[config.mk]
export PLATFORM = asap7
export DESIGN_NAME = multicycle_control
export DESIGN_NICKNAME = d
export VERILOG_FILES = /design/src/rtl/multicycle_control.sv
export SDC_FILE = /design/constraint.sdc
export NUM_CORES = 1
export LEC_CHECK = 0
export ABC_CLOCK_PERIOD_IN_PS = 200
export BUFFER_PORTS_ARGS = -buffer_cell BUFx2_ASAP7_75t_R
export CORE_ASPECT_RATIO = 0.7
export CORE_UTILIZATION = 30
export CORNER = BC
export CTS_CLUSTER_SIZE = 20
export DETAILED_ROUTE_END_ITERATION = 10
export PLACE_DENSITY = 0.66
export RECOVER_POWER = 25
export SYNTH_ARGS = -nofsm -noshare
export SYNTH_HDL_FRONTEND = slang
export SYNTH_SLANG_ARGS = --single-unit
[constraint.sdc]
# times in ps, capacitances in fF
create_clock -name clk -period 200 [get_ports clk]
set_input_delay 20 -clock clk [delete_from_list [all_inputs] [get_ports clk]]
set_output_delay 20 -clock clk [all_outputs]
set_load 1 [all_outputs]
[src/rtl/multicycle_control.sv]
// Multi-cycle RV32I main controller: instruction-sequencing FSM plus datapath select/enable decode.
// Optional performance counters (cycle_cnt, instret_cnt) are built only when MCCTRL_PERF_EN is defined.
module multicycle_control #(
  parameter int CNT_W = 32
) (
  input  logic             clk,
  input  logic             rst_n,
  input  logic [6:0]       op,
  input  logic [2:0]       funct3,
  input  logic             funct7b5,
  input  logic             Zero,
  input  logic             mem_ready,
  output logic             mem_req,
  output logic             AdrSrc,
  output logic             MemWrite,
  output logic             IRWrite,
  output logic             PCWrite,
  output logic             RegWrite,
  output logic [2:0]       ImmSrc,
  output logic [1:0]       ALUSrcA,
  output logic [1:0]       ALUSrcB,
  output logic [2:0]       ALUControl,
  output logic [1:0]       ResultSrc,
  output logic             illegal
`ifdef MCCTRL_PERF_EN
  ,
  output logic [CNT_W-1:0] cycle_cnt,
  output logic [CNT_W-1:0] instret_cnt
`endif
);

  typedef enum logic [3:0] {
    S_FETCH    = 4'd0,
    S_DECODE   = 4'd1,
    S_MEMADR   = 4'd2,
    S_MEMREAD  = 4'd3,
    S_MEMWB    = 4'd4,
    S_MEMWRITE = 4'd5,
    S_EXECR    = 4'd6,
    S_EXECI    = 4'd7,
    S_ALUWB    = 4'd8,
    S_BRANCH   = 4'd9,
    S_JAL      = 4'd10,
    S_LUI      = 4'd11,
    S_ILLEGAL  = 4'd12
  } state_t;

  localparam logic [6:0] OP_LW  = 7'b0000011;
  localparam logic [6:0] OP_SW  = 7'b0100011;
  localparam logic [6:0] OP_R   = 7'b0110011;
  localparam logic [6:0] OP_I   = 7'b0010011;
  localparam logic [6:0] OP_BR  = 7'b1100011;
  localparam logic [6:0] OP_JAL = 7'b1101111;
  localparam logic [6:0] OP_LUI = 7'b0110111;

  state_t     state_q, state_d;
  logic       mem_req_s, mem_write_s, ir_write_s, pc_write_s, reg_write_s, illegal_s;
  logic       instret_s;
  logic [2:0] alu_func_s;

  // State register; reset abandons any in-flight access and restarts at FETCH.
  always_ff @(posedge clk) begin
    if (!rst_n) begin
      state_q <= S_FETCH;
    end else begin
      state_q <= state_d;
    end
  end

  // Immediate format follows the IR opcode in every state.
  always_comb begin
    ImmSrc = 3'd0;
    case (op)
      OP_BR:   ImmSrc = 3'd1;
      OP_SW:   ImmSrc = 3'd2;
      OP_JAL:  ImmSrc = 3'd3;
      OP_LUI:  ImmSrc = 3'd4;
      default: ImmSrc = 3'd0;
    endcase
  end

  // ALU operation for EXECR/EXECI; sub only for R-type with funct7b5, sra unsupported.
  always_comb begin
    alu_func_s = 3'd0;
    case (funct3)
      3'b000:  alu_func_s = ((state_q == S_EXECR) && funct7b5) ? 3'd1 : 3'd0;
      3'b111:  alu_func_s = 3'd2;
      3'b110:  alu_func_s = 3'd3;
      3'b100:  alu_func_s = 3'd4;
      3'b010:  alu_func_s = 3'd5;
      3'b001:  alu_func_s = 3'd6;
      3'b101:  alu_func_s = 3'd7;
      default: alu_func_s = 3'd0;
    endcase
  end

  // Next-state and state-decoded datapath controls.
  always_comb begin
    state_d     = state_q;
    mem_req_s   = 1'b0;
    AdrSrc      = 1'b0;
    mem_write_s = 1'b0;
    ir_write_s  = 1'b0;
    pc_write_s  = 1'b0;
    reg_write_s = 1'b0;
    illegal_s   = 1'b0;
    instret_s   = 1'b0;
    ALUSrcA     = 2'd0;
    ALUSrcB     = 2'd0;
    ALUControl  = 3'd0;
    ResultSrc   = 2'd0;
    case (state_q)
      S_FETCH: begin
        mem_req_s  = 1'b1;
        ALUSrcB    = 2'd2;
        ResultSrc  = 2'd2;
        ir_write_s = mem_ready;
        pc_write_s = mem_ready;
        state_d    = mem_ready ? S_DECODE : S_FETCH;
      end
      S_DECODE: begin
        ALUSrcA = 2'd1;
        ALUSrcB = 2'd1;
        case (op)
          OP_LW, OP_SW: state_d = S_MEMADR;
          OP_R:         state_d = S_EXECR;
          OP_I:         state_d = S_EXECI;
          OP_BR:        state_d = S_BRANCH;
          OP_JAL:       state_d = S_JAL;
          OP_LUI:       state_d = S_LUI;
          default:      state_d = S_ILLEGAL;
        endcase
      end
      S_MEMADR: begin
        ALUSrcA = 2'd2;
        ALUSrcB = 2'd1;
        state_d = (op == OP_SW) ? S_MEMWRITE : S_MEMREAD;
      end
      S_MEMREAD: begin
        mem_req_s = 1'b1;
        AdrSrc    = 1'b1;
        state_d   = mem_ready ? S_MEMWB : S_MEMREAD;
      end
      S_MEMWB: begin
        ResultSrc   = 2'd1;
        reg_write_s = 1'b1;
        instret_s   = 1'b1;
        state_d     = S_FETCH;
      end
      S_MEMWRITE: begin
        mem_req_s   = 1'b1;
        AdrSrc      = 1'b1;
        mem_write_s = 1'b1;
        instret_s   = mem_ready;
        state_d     = mem_ready ? S_FETCH : S_MEMWRITE;
      end
      S_EXECR: begin
        ALUSrcA    = 2'd2;
        ALUSrcB    = 2'd0;
        ALUControl = alu_func_s;
        state_d    = S_ALUWB;
      end
      S_EXECI: begin
        ALUSrcA    = 2'd2;
        ALUSrcB    = 2'd1;
        ALUControl = alu_func_s;
        state_d    = S_ALUWB;
      end
      S_ALUWB: begin
        reg_write_s = 1'b1;
        instret_s   = 1'b1;
        state_d     = S_FETCH;
      end
      S_BRANCH: begin
        ALUSrcA    = 2'd2;
        ALUControl = 3'd1;
        pc_write_s = Zero ^ funct3[0];
        instret_s  = 1'b1;
        state_d    = S_FETCH;
      end
      S_JAL: begin
        ALUSrcA    = 2'd1;
        ALUSrcB    = 2'd2;
        pc_write_s = 1'b1;
        state_d    = S_ALUWB;
      end
      S_LUI: begin
        ALUSrcA = 2'd3;
        ALUSrcB = 2'd1;
        state_d = S_ALUWB;
      end
      S_ILLEGAL: begin
        illegal_s = 1'b1;
        state_d   = S_FETCH;
      end
      default: begin
        state_d = S_FETCH;
      end
    endcase
  end

  // Strobes are held low for as long as reset is asserted.
  assign mem_req  = mem_req_s & rst_n;
  assign MemWrite = mem_write_s & rst_n;
  assign IRWrite  = ir_write_s & rst_n;
  assign PCWrite  = pc_write_s & rst_n;
  assign RegWrite = reg_write_s & rst_n;
  assign illegal  = illegal_s & rst_n;

`ifdef MCCTRL_PERF_EN
  logic [CNT_W-1:0] cycle_cnt_q, cycle_cnt_d;
  logic [CNT_W-1:0] instret_cnt_q, instret_cnt_d;

  // Free-running counters that wrap naturally at their width.
  always_comb begin
    cycle_cnt_d   = cycle_cnt_q + {{(CNT_W-1){1'b0}}, 1'b1};
    instret_cnt_d = instret_cnt_q;
    if (instret_s) begin
      instret_cnt_d = instret_cnt_q + {{(CNT_W-1){1'b0}}, 1'b1};
    end else begin
      instret_cnt_d = instret_cnt_q;
    end
  end

  // Counter registers, cleared by reset.
  always_ff @(posedge clk) begin
    if (!rst_n) begin
      cycle_cnt_q   <= '0;
      instret_cnt_q <= '0;
    end else begin
      cycle_cnt_q   <= cycle_cnt_d;
      instret_cnt_q <= instret_cnt_d;
    end
  end

  assign cycle_cnt   = cycle_cnt_q;
  assign instret_cnt = instret_cnt_q;
`else
  logic unused_instret_s;
  assign unused_instret_s = instret_s;
`endif

endmodule

[After elaboration in Yosys (flattened, before gate mapping)]
Index checks and enable logic that the tools add are counted.
Storage, ports and cells
  register bits after elaboration: 4
  bits of input ports: 15
  output and inout port bits: 19
  logic and storage cells: 66
Cells by class
  equality and inequality tests: 25
  multiplexer cells: 20
  bitwise operators: 7
  reductions and logical operators: 13
Operators by type and width (number)
  case mux 4 bit (6 select lines): 2
  == test 7 x 6 -> 1 bit (second input constant): 3
  case mux 3 bit (7 select lines): 1
  == test 4 bit (second input constant): 5
  == test 4 x 3 -> 1 bit (second input constant): 4
  == test 7 bit (second input constant): 2
  == test 3 bit (second input constant): 4
  case mux 3 bit (4 select lines): 1
  OR reduction 2 bit: 6
  OR reduction 4 bit: 3
  two-way mux 3 bit: 3
  == test 4 x 2 -> 1 bit (second input constant): 2
  two-way mux 1 bit: 8
  case mux 2 bit (2 select lines): 2
  == test 7 x 2 -> 1 bit (second input constant): 1
  == test 7 x 5 -> 1 bit (second input constant): 1
  AND 1 bit: 6
  case mux 2 bit (3 select lines): 1
  case mux 3 bit (2 select lines): 1
  == test 4 x 1 -> 1 bit (second input constant): 1
  logical NOT 4 bit: 1
  == test 3 x 1 -> 1 bit (second input constant): 1
  == test 3 x 2 -> 1 bit (second input constant): 1
  logical NOT 3 bit: 1
  other kinds (4): 4

[Logic depth before layout (Yosys ltp)]
Gate-level depths: netlist (run 1).
  depth in word-level cells: 5
  mapped depth: 6
  mapped depth without buffers: 5

[Worst setup path before layout (run 1)]
No wires, ideal clock.
  path type: reg2out
  start point: reg state_q[1]
  end point: out PCWrite
  arrival time: 136.3 ps
  required time: 180.0 ps
  setup slack: 43.7 ps
  cell stages (with the launch flop): 6
  path buffers: 1
  cells stage by stage: DFFHQNx1 BUFx6f AND2x2 AO21x1 AO32x1 AND2x2
On the way
  longest elaborated chain between the ends: 3
  elaborated cells on any way between the ends: 5
  classes of those cells: 2 x eq/ne; 1 x mux; 1 x bitwise; 1 x reduce/logical
RTL lines
  from (decl): line 56  | state_t state_q, state_d;
  from (signal assigned): line 66  | state_q <= state_d;
  == test 4 bit or logical NOT 4 bit (tied branches): line 112  | case (state_q)
  case mux 1 bit (3 select lines) *: line 112
  AND 1 bit *: line 206  | assign PCWrite = pc_write_s & rst_n;
  to (decl): line 17  | output logic PCWrite,
Every way passes the cells marked *; elsewhere a longest branch is shown, timed or not.

[Worst setup path in the final report (run 1)]
Ends and elaborated chain as after synthesis.

==> flow_metrics.py, run 1 <==
metrics = {
    "worst_hold_path": {
        "hold_end": "state_q[1]$_SDFF_PN0_",
        "min_path_type": "input port to flip-flop",
        "hold_depth": 3,
        "hp-start": "mem_ready",
    },
    "cts": {
        "htreeDepth": 1,
        "clock_latency_ps": 25,
        "cts_buffers": 3,
        "clk_path_buf_depth": 2,
        "clkTransAtPathRegs_ps": 7,
        "root_buffer": "BUFx2",
        "cts_sinks": 4,
        "cts_tree": "built",
    },
    "floorplanning": {
        "rows": 18,
        "start_util_pct": 31.48,
        "design.die.area_um2": 64.85,
        "die_h_um": 7.044,
        "core_area_um2": 34.64,
        "fp.dieW_um": 9.206,
        "io_pins": 34,
    },
    "timing": {
        "tightest_slew_ps": 34.14,
        "setup_tns_ps": 0,
        "drv_slew": 0,
        "fin_worst_skew_ps": 0.7670,
        "hold_viol": 0,
        "slew-limit-headroom_pct": 89.33,
        "rsz0062_at_grt": "no",
        "finalSetupViolCount": 0,
        "fin_crit_sh_pct": 96.77,
        "fin_crit_ps": 193.5,
        "whs_ps": 24.78,
        "fmax_ghz": 5.167,
    },
    "setup_path": {
        "slowest_delay_ps": 50,
        "slowest_stage": "DFFHQNx2",
        "endpoint_kind": "output pin",
        "crit_path_start_kind": "flip-flop",
        "required_ps": 180,
        "timing.rr.end": "state_q[1]$_SDFF_PN0_",
        "cp_top_family": "flip-flops",
        "cp_max_fo": 6,
        "cp.arrival_ps": 174,
        "regToRegStartpoint": "state_q[1]$_SDFF_PN0_",
        "critical_path_class": "flip-flop to output pin",
        "critPathBufInv": 2,
        "worstPathCellList": "INVx3 -> AND2x2 -> AO21x1 -> AO32x1 -> AND2x2 -> BUFx2",
        "crit_top_cell": "AND2x2",
        "reg2reg_depth": 5,
        "r2r_slack_ps": 36,
    },
    "pwr": {
        "leakage_uw": 0.01085,
        "power_density_mw_per_mm2": 10530,
        "ir_drop_v": 0.002003,
    },
    "cells_and_area": {
        "syn2layout_area_growth_pct": 35.29,
        "mostFrequentLayoutCells": "BUFx2 (36), AND2x2 (14), AND3x1 (13)",
        "layout.cells.non_filler": 180,
        "fill_cells": 194,
        "drive_gt1_share_pct": 57.64,
        "top_register": "state_q",
        "nets": 161,
        "top_regs": "state_q (4)",
        "final_common_cell": "BUFx2",
        "largest_register_ff_count": 4,
        "antenna_cells": 0,
    },
    "synth": {
        "ys_top_cells_by_area": "AND2x2 (12%), DFFHQNx1 (11%), AND3x1 (10%)",
        "yosys.area.top_type": "AND2x2",
        "synth_top_area_share_pct": 12.03,
        "synthCells": 105,
        "yosys_warnings": 1,
        "synth_area_um2": 10.91,
        "synth_fp_nets": 120,
        "synth_seq_cells": 4,
        "ys_types": 26,
        "syn_area_per_cell_um2": 0.1039,
        "yosysSeqAreaShare_pct": 10.70,
    },
    "detailed_routing": {
        "drt-initial-drc-count": 15,
        "avgViaCountPerCell": 6.478,
        "drtAntennaViolNets": 0,
        "drc": 0,
        "post_drt_wl_per_cell_um": 1.583,
        "totalWireLength_um": 285,
        "drt-pass1-iter-count": 4,
        "vias": 1166,
    },
    "place": {
        "dp.cells": 175,
        "portBuffers": 33,
        "place_congestion": 0.5279,
        "hpwlAfterDp_um": 243.2,
    },
    "grt": {
        "grt_use_total_pct": 5.565,
        "overflow": 0,
        "grt_max_degree": 10,
        "first_global_vias": 1075,
        "grt_pass1_wl_um": 473,
    },
    "run": {
        "drv_cap": 0,
    },
    "outcome": {
        "outcome": "complete, no violations",
    },
}
power by group:
part	switching [uW]	total (uW)	leakage [uW]	internal [uW]
Clock	11.9	31.6	0.000130	19.7
Combinational	39.7	86.4	0.00998	46.8
Sequential	3.51	37.3	0.000741	33.8
how the worst max path moves through the flow:
stage | startpoint | endpoint | slack (ps) | depth (start not counted)
floorplan | state_q[1]$_SDFF_PN0_ | PCWrite | 44 | 5
global placement | state_q[0]$_SDFF_PN0_ | PCWrite | 29 | 6
detailed placement | state_q[0]$_SDFF_PN0_ | PCWrite | 26 | 6
CTS | state_q[0]$_SDFF_PN0_ | PCWrite | 4 | 6
global route | state_q[1]$_SDFF_PN0_ | PCWrite | 2 | 6
finish | state_q[1]$_SDFF_PN0_ | PCWrite | 6 | 6
synth_stat cells (all sizes together):
master	number
OA211	6
AO32	8
DFFHQN	4
OR3	4
NOR2	5
OA21	4
OAI21	2
OAI22	1
INV	12
XOR2	3
AND4	2
BUF	5
NAND3	1
AND3	13
OR2	2
NAND2	7
AND2	15
AND5	3
AO21	7
XNOR2	1
metal layers:
metal  global-route usage, %  wire, um
M7                         0         0
M6                         0         0
M5                     2.768        14
M4                     2.531        38
M3                     9.358       123
M2                     12.84       108
final cells by class:
class | count | area (um^2) | share of cell area [%]
flip-flops and latches | 4 | 1.196 | 8.103
well taps | 36 | 1.050 | 7.115
repair buffers | 41 | 3.106 | 21.05
inverters | 12 | 0.6269 | 4.249
multi-input cells | 84 | 8.558 | 58.00
clock buffers | 3 | 0.2187 | 1.482
stage by stage:
stage	area, um^2	total power [uW]	utilization, %	setup slack, ps
after floorplan	10.91	97.91	-	43.71
after global placement	14.27	122.4	41.20	29.39
after detailed placement	14.27	123.0	41.20	26.31
after CTS	14.52	154.7	41.92	4.494
after global routing	14.76	161.3	42.59	2.253
final	14.76	155.3	42.59	6.461
worst min-delay path, stage by stage:
cell,delay (ps)
BUFx2,15
OAI22x1,7
AO21x2,16
logic make-up (layout without fill, tap and decap cells):
kind of cell              count (synthesis)  in the layout  share of synthesized area, %
and+or+nand+nor                          52             52                         44.12
AOI/OAI and AO/OA                        28             28                         27.94
buffers and inverters                    17             56                         11.36
xor gates and xnor gates                  4              4                         5.882
DFF                                       4              4                         10.70
what timing repair did:
action                     in CTS  in global routing
setup buffers                   0                  2
gates resized for setup         2                  1
hold buffers                    0                  0
setup endpoints to repair       2                  1
(Power assumes the default switching activity.)
==> run 2, diff against run 1 <==
--- a/config.mk
+++ b/config.mk
@@ -14,6 +14,7 @@
 export DETAILED_ROUTE_END_ITERATION = 10
 export PLACE_DENSITY = 0.66
 export RECOVER_POWER = 25
+export SETUP_SLACK_MARGIN = 50.0
 export SYNTH_ARGS = -nofsm -noshare
 export SYNTH_HDL_FRONTEND = slang
 export SYNTH_SLANG_ARGS = --single-unit
==> run 2 against run 1 <==
  * Global-route usage is 0.73 points higher
  * Largest power group unchanged
  * Via count up 9.6%
  * Clock-buffer cell count unchanged
  * Critical path depth fell by 1
  * Sequential power up 2%
  * Hold slack better by 0.39 ps
  * Power increased by 23%
==> flow_metrics.py, run 2 (same netlist as run 1, synthesis figures left out) <==
metrics = {
    "detailed_routing": {
        "wl_m4_um": 36,
        "drt-initial-drc-count": 15,
        "drt-pass1-iter-count": 2,
        "totalWireLength_um": 339,
        "avgViaCountPerCell": 6.520,
        "wl_m2_um": 121,
        "drtAntennaViolNets": 0,
        "post_drt_wl_per_cell_um": 1.730,
        "route.m3.wl_um": 159,
        "vias": 1278,
        "drc": 0,
    },
    "timing": {
        "rsz0062_at_grt": "yes",
        "slew-limit-headroom_pct": 87.19,
        "hold_viol": 0,
        "fin_worst_skew_ps": 1.254,
        "fin_crit_ps": 192.0,
        "tightest_slew_ps": 40.98,
        "finalSetupViolCount": 0,
        "drv_slew": 0,
        "fmax_ghz": 5.209,
        "whs_ps": 25.17,
        "fin_ws_ps": 8.035,
        "fin_crit_sh_pct": 95.98,
        "setup_tns_ps": 0,
    },
    "setup_path": {
        "required_ps": 180,
        "worstPathCellList": "AND2x2 -> AND3x1 -> AO32x1 -> AND2x2 -> BUFx2",
        "critPathBufInv": 1,
        "slowest_delay_ps": 46,
        "cp_top_family": "simple AND/OR/NAND/NOR gates",
        "endpoint_kind": "output pin",
        "crit_path_start_kind": "flip-flop",
        "cp.arrival_ps": 172,
        "cp-startpoint": "state_q[2]$_SDFF_PN0_",
        "cp_num_cells": 5,
        "crit_top_cell": "AND2x2",
        "cp_max_fo": 6,
        "critical_path_class": "flip-flop to output pin",
        "r2r_slack_ps": 28,
        "regToRegStartpoint": "state_q[0]$_SDFF_PN0_",
        "reg2reg_depth": 6,
        "slowest_stage": "DFFHQNx2",
    },
    "cells_and_area": {
        "mostFrequentLayoutCells": "BUFx2 (25), BUFx3 (21), BUFx6f (14)",
        "antenna_cells": 0,
        "top_regs": "state_q (4)",
        "syn2layout_area_growth_pct": 65.91,
        "final_common_cell": "BUFx2",
        "nets": 177,
        "top_register": "state_q",
        "drive_gt1_share_pct": 67.50,
        "layout.cells.non_filler": 196,
        "largest_register_ff_count": 4,
    },
    "pwr": {
        "clockPowerShare_pct": 17.4,
        "switching_share_pct": 34.91,
        "combPwrFrac_pct": 62.8,
        "power_density_mw_per_mm2": 10580,
        "ir_drop_v": 0.001879,
        "p_int_uw": 124.6,
        "power_frac_seq_pct": 19.8,
        "leakage_uw": 0.01559,
        "p_sw_uw": 66.84,
    },
    "place": {
        "dp.cells": 173,
        "hpwlAfterDp_um": 230.9,
        "dpl_worst_slack_ps": 25.79,
        "place_congestion": 0.5286,
        "portBuffers": 33,
    },
    "cts": {
        "cts_sinks": 4,
        "root_buffer": "BUFx2",
        "htreeDepth": 1,
        "cts_buffers": 3,
        "clk_path_buf_depth": 2,
        "cts_tree": "built",
        "clock_latency_ps": 26,
        "cts_hold_buffers": 0,
        "clkTransAtPathRegs_ps": 7,
    },
    "grt": {
        "overflow": 0,
        "first_global_vias": 1173,
        "grt_use_total_pct": 6.293,
        "grt_pass1_wl_um": 530,
        "grt_max_degree": 8,
    },
    "worst_hold_path": {
        "hold_depth": 3,
        "hp-start": "mem_ready",
        "min_path_type": "input port to flip-flop",
    },
    "floorplanning": {
        "design.die.area_um2": 64.85,
        "fp.dieW_um": 9.206,
        "start_util_pct": 31.48,
        "rows": 18,
        "core_area_um2": 34.64,
        "die_h_um": 7.044,
        "io_pins": 34,
    },
    "run": {
        "drv_cap": 0,
    },
    "outcome": {
        "outcome": "complete, no violations",
    },
}
-- run 2: cell count changes in the layout (fill, tap and decap cells not counted), sizes merged --
cell and change:
BUF +16
-- run 2: what timing repair did --
action,4_1_cts,5_1_grt
setup buffers,16,4
setup endpoints to repair,20,20
pin swaps,21,9
resized for setup,46,7
-- run 2: worst paths after layout --
path,to
setup / recovery,PCWrite
hold / removal,state_q[1]$_SDFF_PN0_
setup reg to reg,state_q[1]$_SDFF_PN0_
hold reg to reg,state_q[3]$_SDFF_PN0_
-- run 2: area by class of cell --
class	count	area, um^2
Sequential cell	4	1.210
Timing Repair Buffer	57	5.482
Clock buffer	3	0.2187
Inverter	12	0.6998
Fill cell	176	16.55
Multi-Input combinational cell	84	9.433
Tap cell	36	1.050
-- run 2: per-stage QoR --
stage | power [uW] | area (um^2) | utilization [%]
2_1_floorplan | 98.92 | 10.98 | -
3_3_place_gp | 122.1 | 14.16 | 40.87
3_5_place_dp | 122.7 | 14.16 | 40.87
4_1_cts | 184.8 | 17.73 | 51.18
5_1_grt | 197.2 | 18.09 | 52.23
6_report | 191.4 | 18.09 | 52.23
-- run 2: metal layers --
metal / part of all wire (%) / global-route usage, % / vias to the layer above
M7: 0 / 0 / -
M1: - / - / 490
M4: 11 / 1.667 / 26
M3: 47 / 12.05 / 91
M2: 36 / 13.31 / 669
M6: 0 / 0 / 0
M5: 6.5 / 3.916 / 2
-- run 2: power by group through the flow --
stage               combinational, uW  sequential, uW  clock [uW]
detailed placement               84.4            38.3           0
floorplan                        63.2            35.7           0
finish                            120            38.0        33.3
global route                      124            38.0        35.2
global placement                 83.8            38.3           0
CTS                               114            37.9        32.6
-- run 2: worst reg2reg max path, delay by kind of cell (launching register included) --
family          cells  stage delay, ps
buf+inv             2              25
compound gates      4              86
flops               1              55
==> run 3, diff against run 2 <==
--- a/config.mk
+++ b/config.mk
@@ -5,14 +5,13 @@
 export SDC_FILE = /design/constraint.sdc
 export NUM_CORES = 1
 export LEC_CHECK = 0
-export ABC_CLOCK_PERIOD_IN_PS = 200
 export BUFFER_PORTS_ARGS = -buffer_cell BUFx2_ASAP7_75t_R
 export CORE_ASPECT_RATIO = 0.7
 export CORE_UTILIZATION = 30
 export CORNER = BC
 export CTS_CLUSTER_SIZE = 20
 export DETAILED_ROUTE_END_ITERATION = 10
-export PLACE_DENSITY = 0.66
+export PLACE_DENSITY_LB_ADDON = 0.05
 export RECOVER_POWER = 25
 export SETUP_SLACK_MARGIN = 50.0
 export SYNTH_ARGS = -nofsm -noshare
==> constraint.sdc (replaced) <==
# times in ps, capacitances in fF
create_clock -name clk -period 200 [get_ports clk]
set_input_delay 20 -clock clk [delete_from_list [all_inputs] [get_ports clk]]
set_output_delay 20 -clock clk [all_outputs]
set_load 10 [all_outputs]
==> run 3 against run 2 <==
  * Wire length fell by 5.3%
  * Clock-buffer cell count did not move
  * Clock power fell by 6.0%
  * Non-clock buffer count rose by 3
  * Via count fell by 1.6%
  * Setup slack got worse by 4.1 ps
  * Fmax fell by 2.1%
==> flow_metrics.py, run 3 (same netlist as run 1, synthesis figures left out) <==
metrics = {
    "outcome": {
        "outcome": "complete, no violations",
    },
    "cts": {
        "htreeDepth": 1,
        "clock_latency_ps": 25,
        "cts_hold_buffers": 0,
        "cts_sinks": 4,
        "cts_tree": "built",
        "cts_buffers": 3,
        "clk_path_buf_depth": 2,
        "clkTransAtPathRegs_ps": 7,
        "root_buffer": "BUFx2",
    },
    "grt": {
        "grt_pass1_wl_um": 509,
        "grt_use_total_pct": 5.895,
        "overflow": 0,
        "grt_max_degree": 10,
        "first_global_vias": 1159,
    },
    "setup_path": {
        "regToRegStartpoint": "state_q[1]$_SDFF_PN0_",
        "endpoint_kind": "output pin",
        "critical_path_class": "flip-flop to output pin",
        "reg2reg_depth": 7,
        "cp_max_fo": 5,
        "cp.arrival_ps": 176,
        "required_ps": 180,
        "r2r_slack_ps": 18,
        "crit_path_start_kind": "flip-flop",
        "timing.rr.end": "state_q[1]$_SDFF_PN0_",
    },
    "floorplanning": {
        "design.die.area_um2": 64.85,
        "start_util_pct": 31.48,
        "io_pins": 34,
        "die_h_um": 7.044,
        "rows": 18,
        "core_area_um2": 34.64,
        "fp.dieW_um": 9.206,
    },
    "timing": {
        "fin_crit_ps": 196.0,
        "hold_viol": 0,
        "fin_ws_ps": 3.958,
        "drv_slew": 0,
        "tightest_slew_ps": 36.04,
        "finalSetupViolCount": 0,
        "rsz0062_at_grt": "yes",
        "fin_crit_sh_pct": 98.02,
        "fin_worst_skew_ps": 0.8053,
        "fmax_ghz": 5.101,
        "slew-limit-headroom_pct": 88.74,
    },
    "pwr": {
        "ir_drop_v": 0.002632,
        "power_density_mw_per_mm2": 11960,
        "leakage_uw": 0.01885,
    },
    "cells_and_area": {
        "largest_register_ff_count": 4,
        "nets": 180,
        "utilization_pct": 59.18,
        "syn2layout_area_growth_pct": 87.97,
        "mostFrequentLayoutCells": "BUFx6f (23), BUFx2 (20), BUFx3 (13)",
        "multiInputGateArea_um2": 9.900,
        "top_register": "state_q",
        "antenna_cells": 0,
        "fill_cells": 194,
        "drive_gt1_share_pct": 70.55,
        "final_common_cell": "BUFx6f",
        "top_regs": "state_q (4)",
        "layout.area.seq_um2": 1.210,
    },
    "detailed_routing": {
        "wl_m2_um": 133,
        "totalWireLength_um": 321,
        "vias": 1257,
        "drt-pass1-iter-count": 2,
        "route.m3.wl_um": 144,
        "avgViaCountPerCell": 6.317,
        "post_drt_wl_per_cell_um": 1.613,
        "drc": 0,
        "drtAntennaViolNets": 0,
        "wl_m4_um": 28,
        "drt-initial-drc-count": 17,
    },
    "worst_hold_path": {
        "hold_end": "state_q[1]$_SDFF_PN0_",
        "min_path_type": "input port to flip-flop",
        "hold_depth": 3,
        "hp-start": "mem_ready",
    },
    "place": {
        "portBuffers": 33,
        "hpwlAfterDp_um": 228.9,
        "dpl_worst_slack_ps": 19.06,
        "place_congestion": 0.5088,
    },
    "run": {
        "drv_cap": 0,
    },
}
[run 3: layer usage]
layer,part of all wire (%),global-route usage (%)
M5,4.4,2.296
M2,41,13.75
M3,45,10.90
M7,0,0
M6,0,0
M4,8.7,1.852
[run 3: how the worst max path moves through the flow]
stage                                      from          to  slack [ps]  cells past startpoint
after floorplan           state_q[2]$_SDFF_PN0_     mem_req          28                      4
after global placement    state_q[1]$_SDFF_PN0_     PCWrite          19                      5
after detailed placement  state_q[0]$_SDFF_PN0_     PCWrite          19                      5
after CTS                 state_q[1]$_SDFF_PN0_  ALUSrcB[0]           5                      5
after global routing      state_q[1]$_SDFF_PN0_  ALUSrcB[0]          -2                      5
final                     state_q[1]$_SDFF_PN0_  ALUSrcB[0]           4                      5
[run 3: stage by stage]
step / TNS [ps] / area (um^2) / cells / total power (uW) / hold slack, ps
6_report: 0 / 20.50 / 199 / 245.2 / 26.62
5_1_grt: -1.929 / 20.50 / 199 / 252.3 / 26.50
4_1_cts: 0 / 18.84 / 191 / 222.4 / 25.19
3_5_place_dp: 0 / 14.93 / 177 / 161.0 / 50.37
3_3_place_gp: 0 / 14.93 / 177 / 161.8 / 50.38
2_1_floorplan: 0 / 11.34 / 105 / 133.6 / 39.33
[run 3: power by group]
| group | switching, uW | total [uW] | leakage, uW | internal (uW) |
|---|---|---|---|---|
| logic | 84.7 | 177 | 0.0179 | 91.9 |
| clock network | 11.6 | 31.3 | 0.000130 | 19.7 |
| registers | 3.39 | 37.3 | 0.000785 | 33.9 |
| total | 99.7 | 245 | 0.0188 | 146 |
[run 3: cell type report]
type / instances / share of cell area (%)
inverters: 12 / 3.414
multi-input cells: 84 / 48.29
flip-flops and latches: 4 / 5.903
clock buffers: 3 / 1.067
well taps: 36 / 5.121
repair buffers: 60 / 36.20
[run 3: timing repair]
| item | 4_1_cts | 5_1_grt |
|---|---|---|
| gates cloned | 0 | 0 |
| resized for setup | 81 | 19 |
| setup buffers | 11 | 8 |
| endpoints found under the setup margin | 20 | 20 |
| pin swaps | 12 | 15 |
[run 3: worst max-delay path, stage by stage (launching register included)]
cell and delay (ps):
DFFHQNx2 51, BUFx3 22, NOR2x1 13, OR2x2 19, AO32x1 22, BUFx3 21
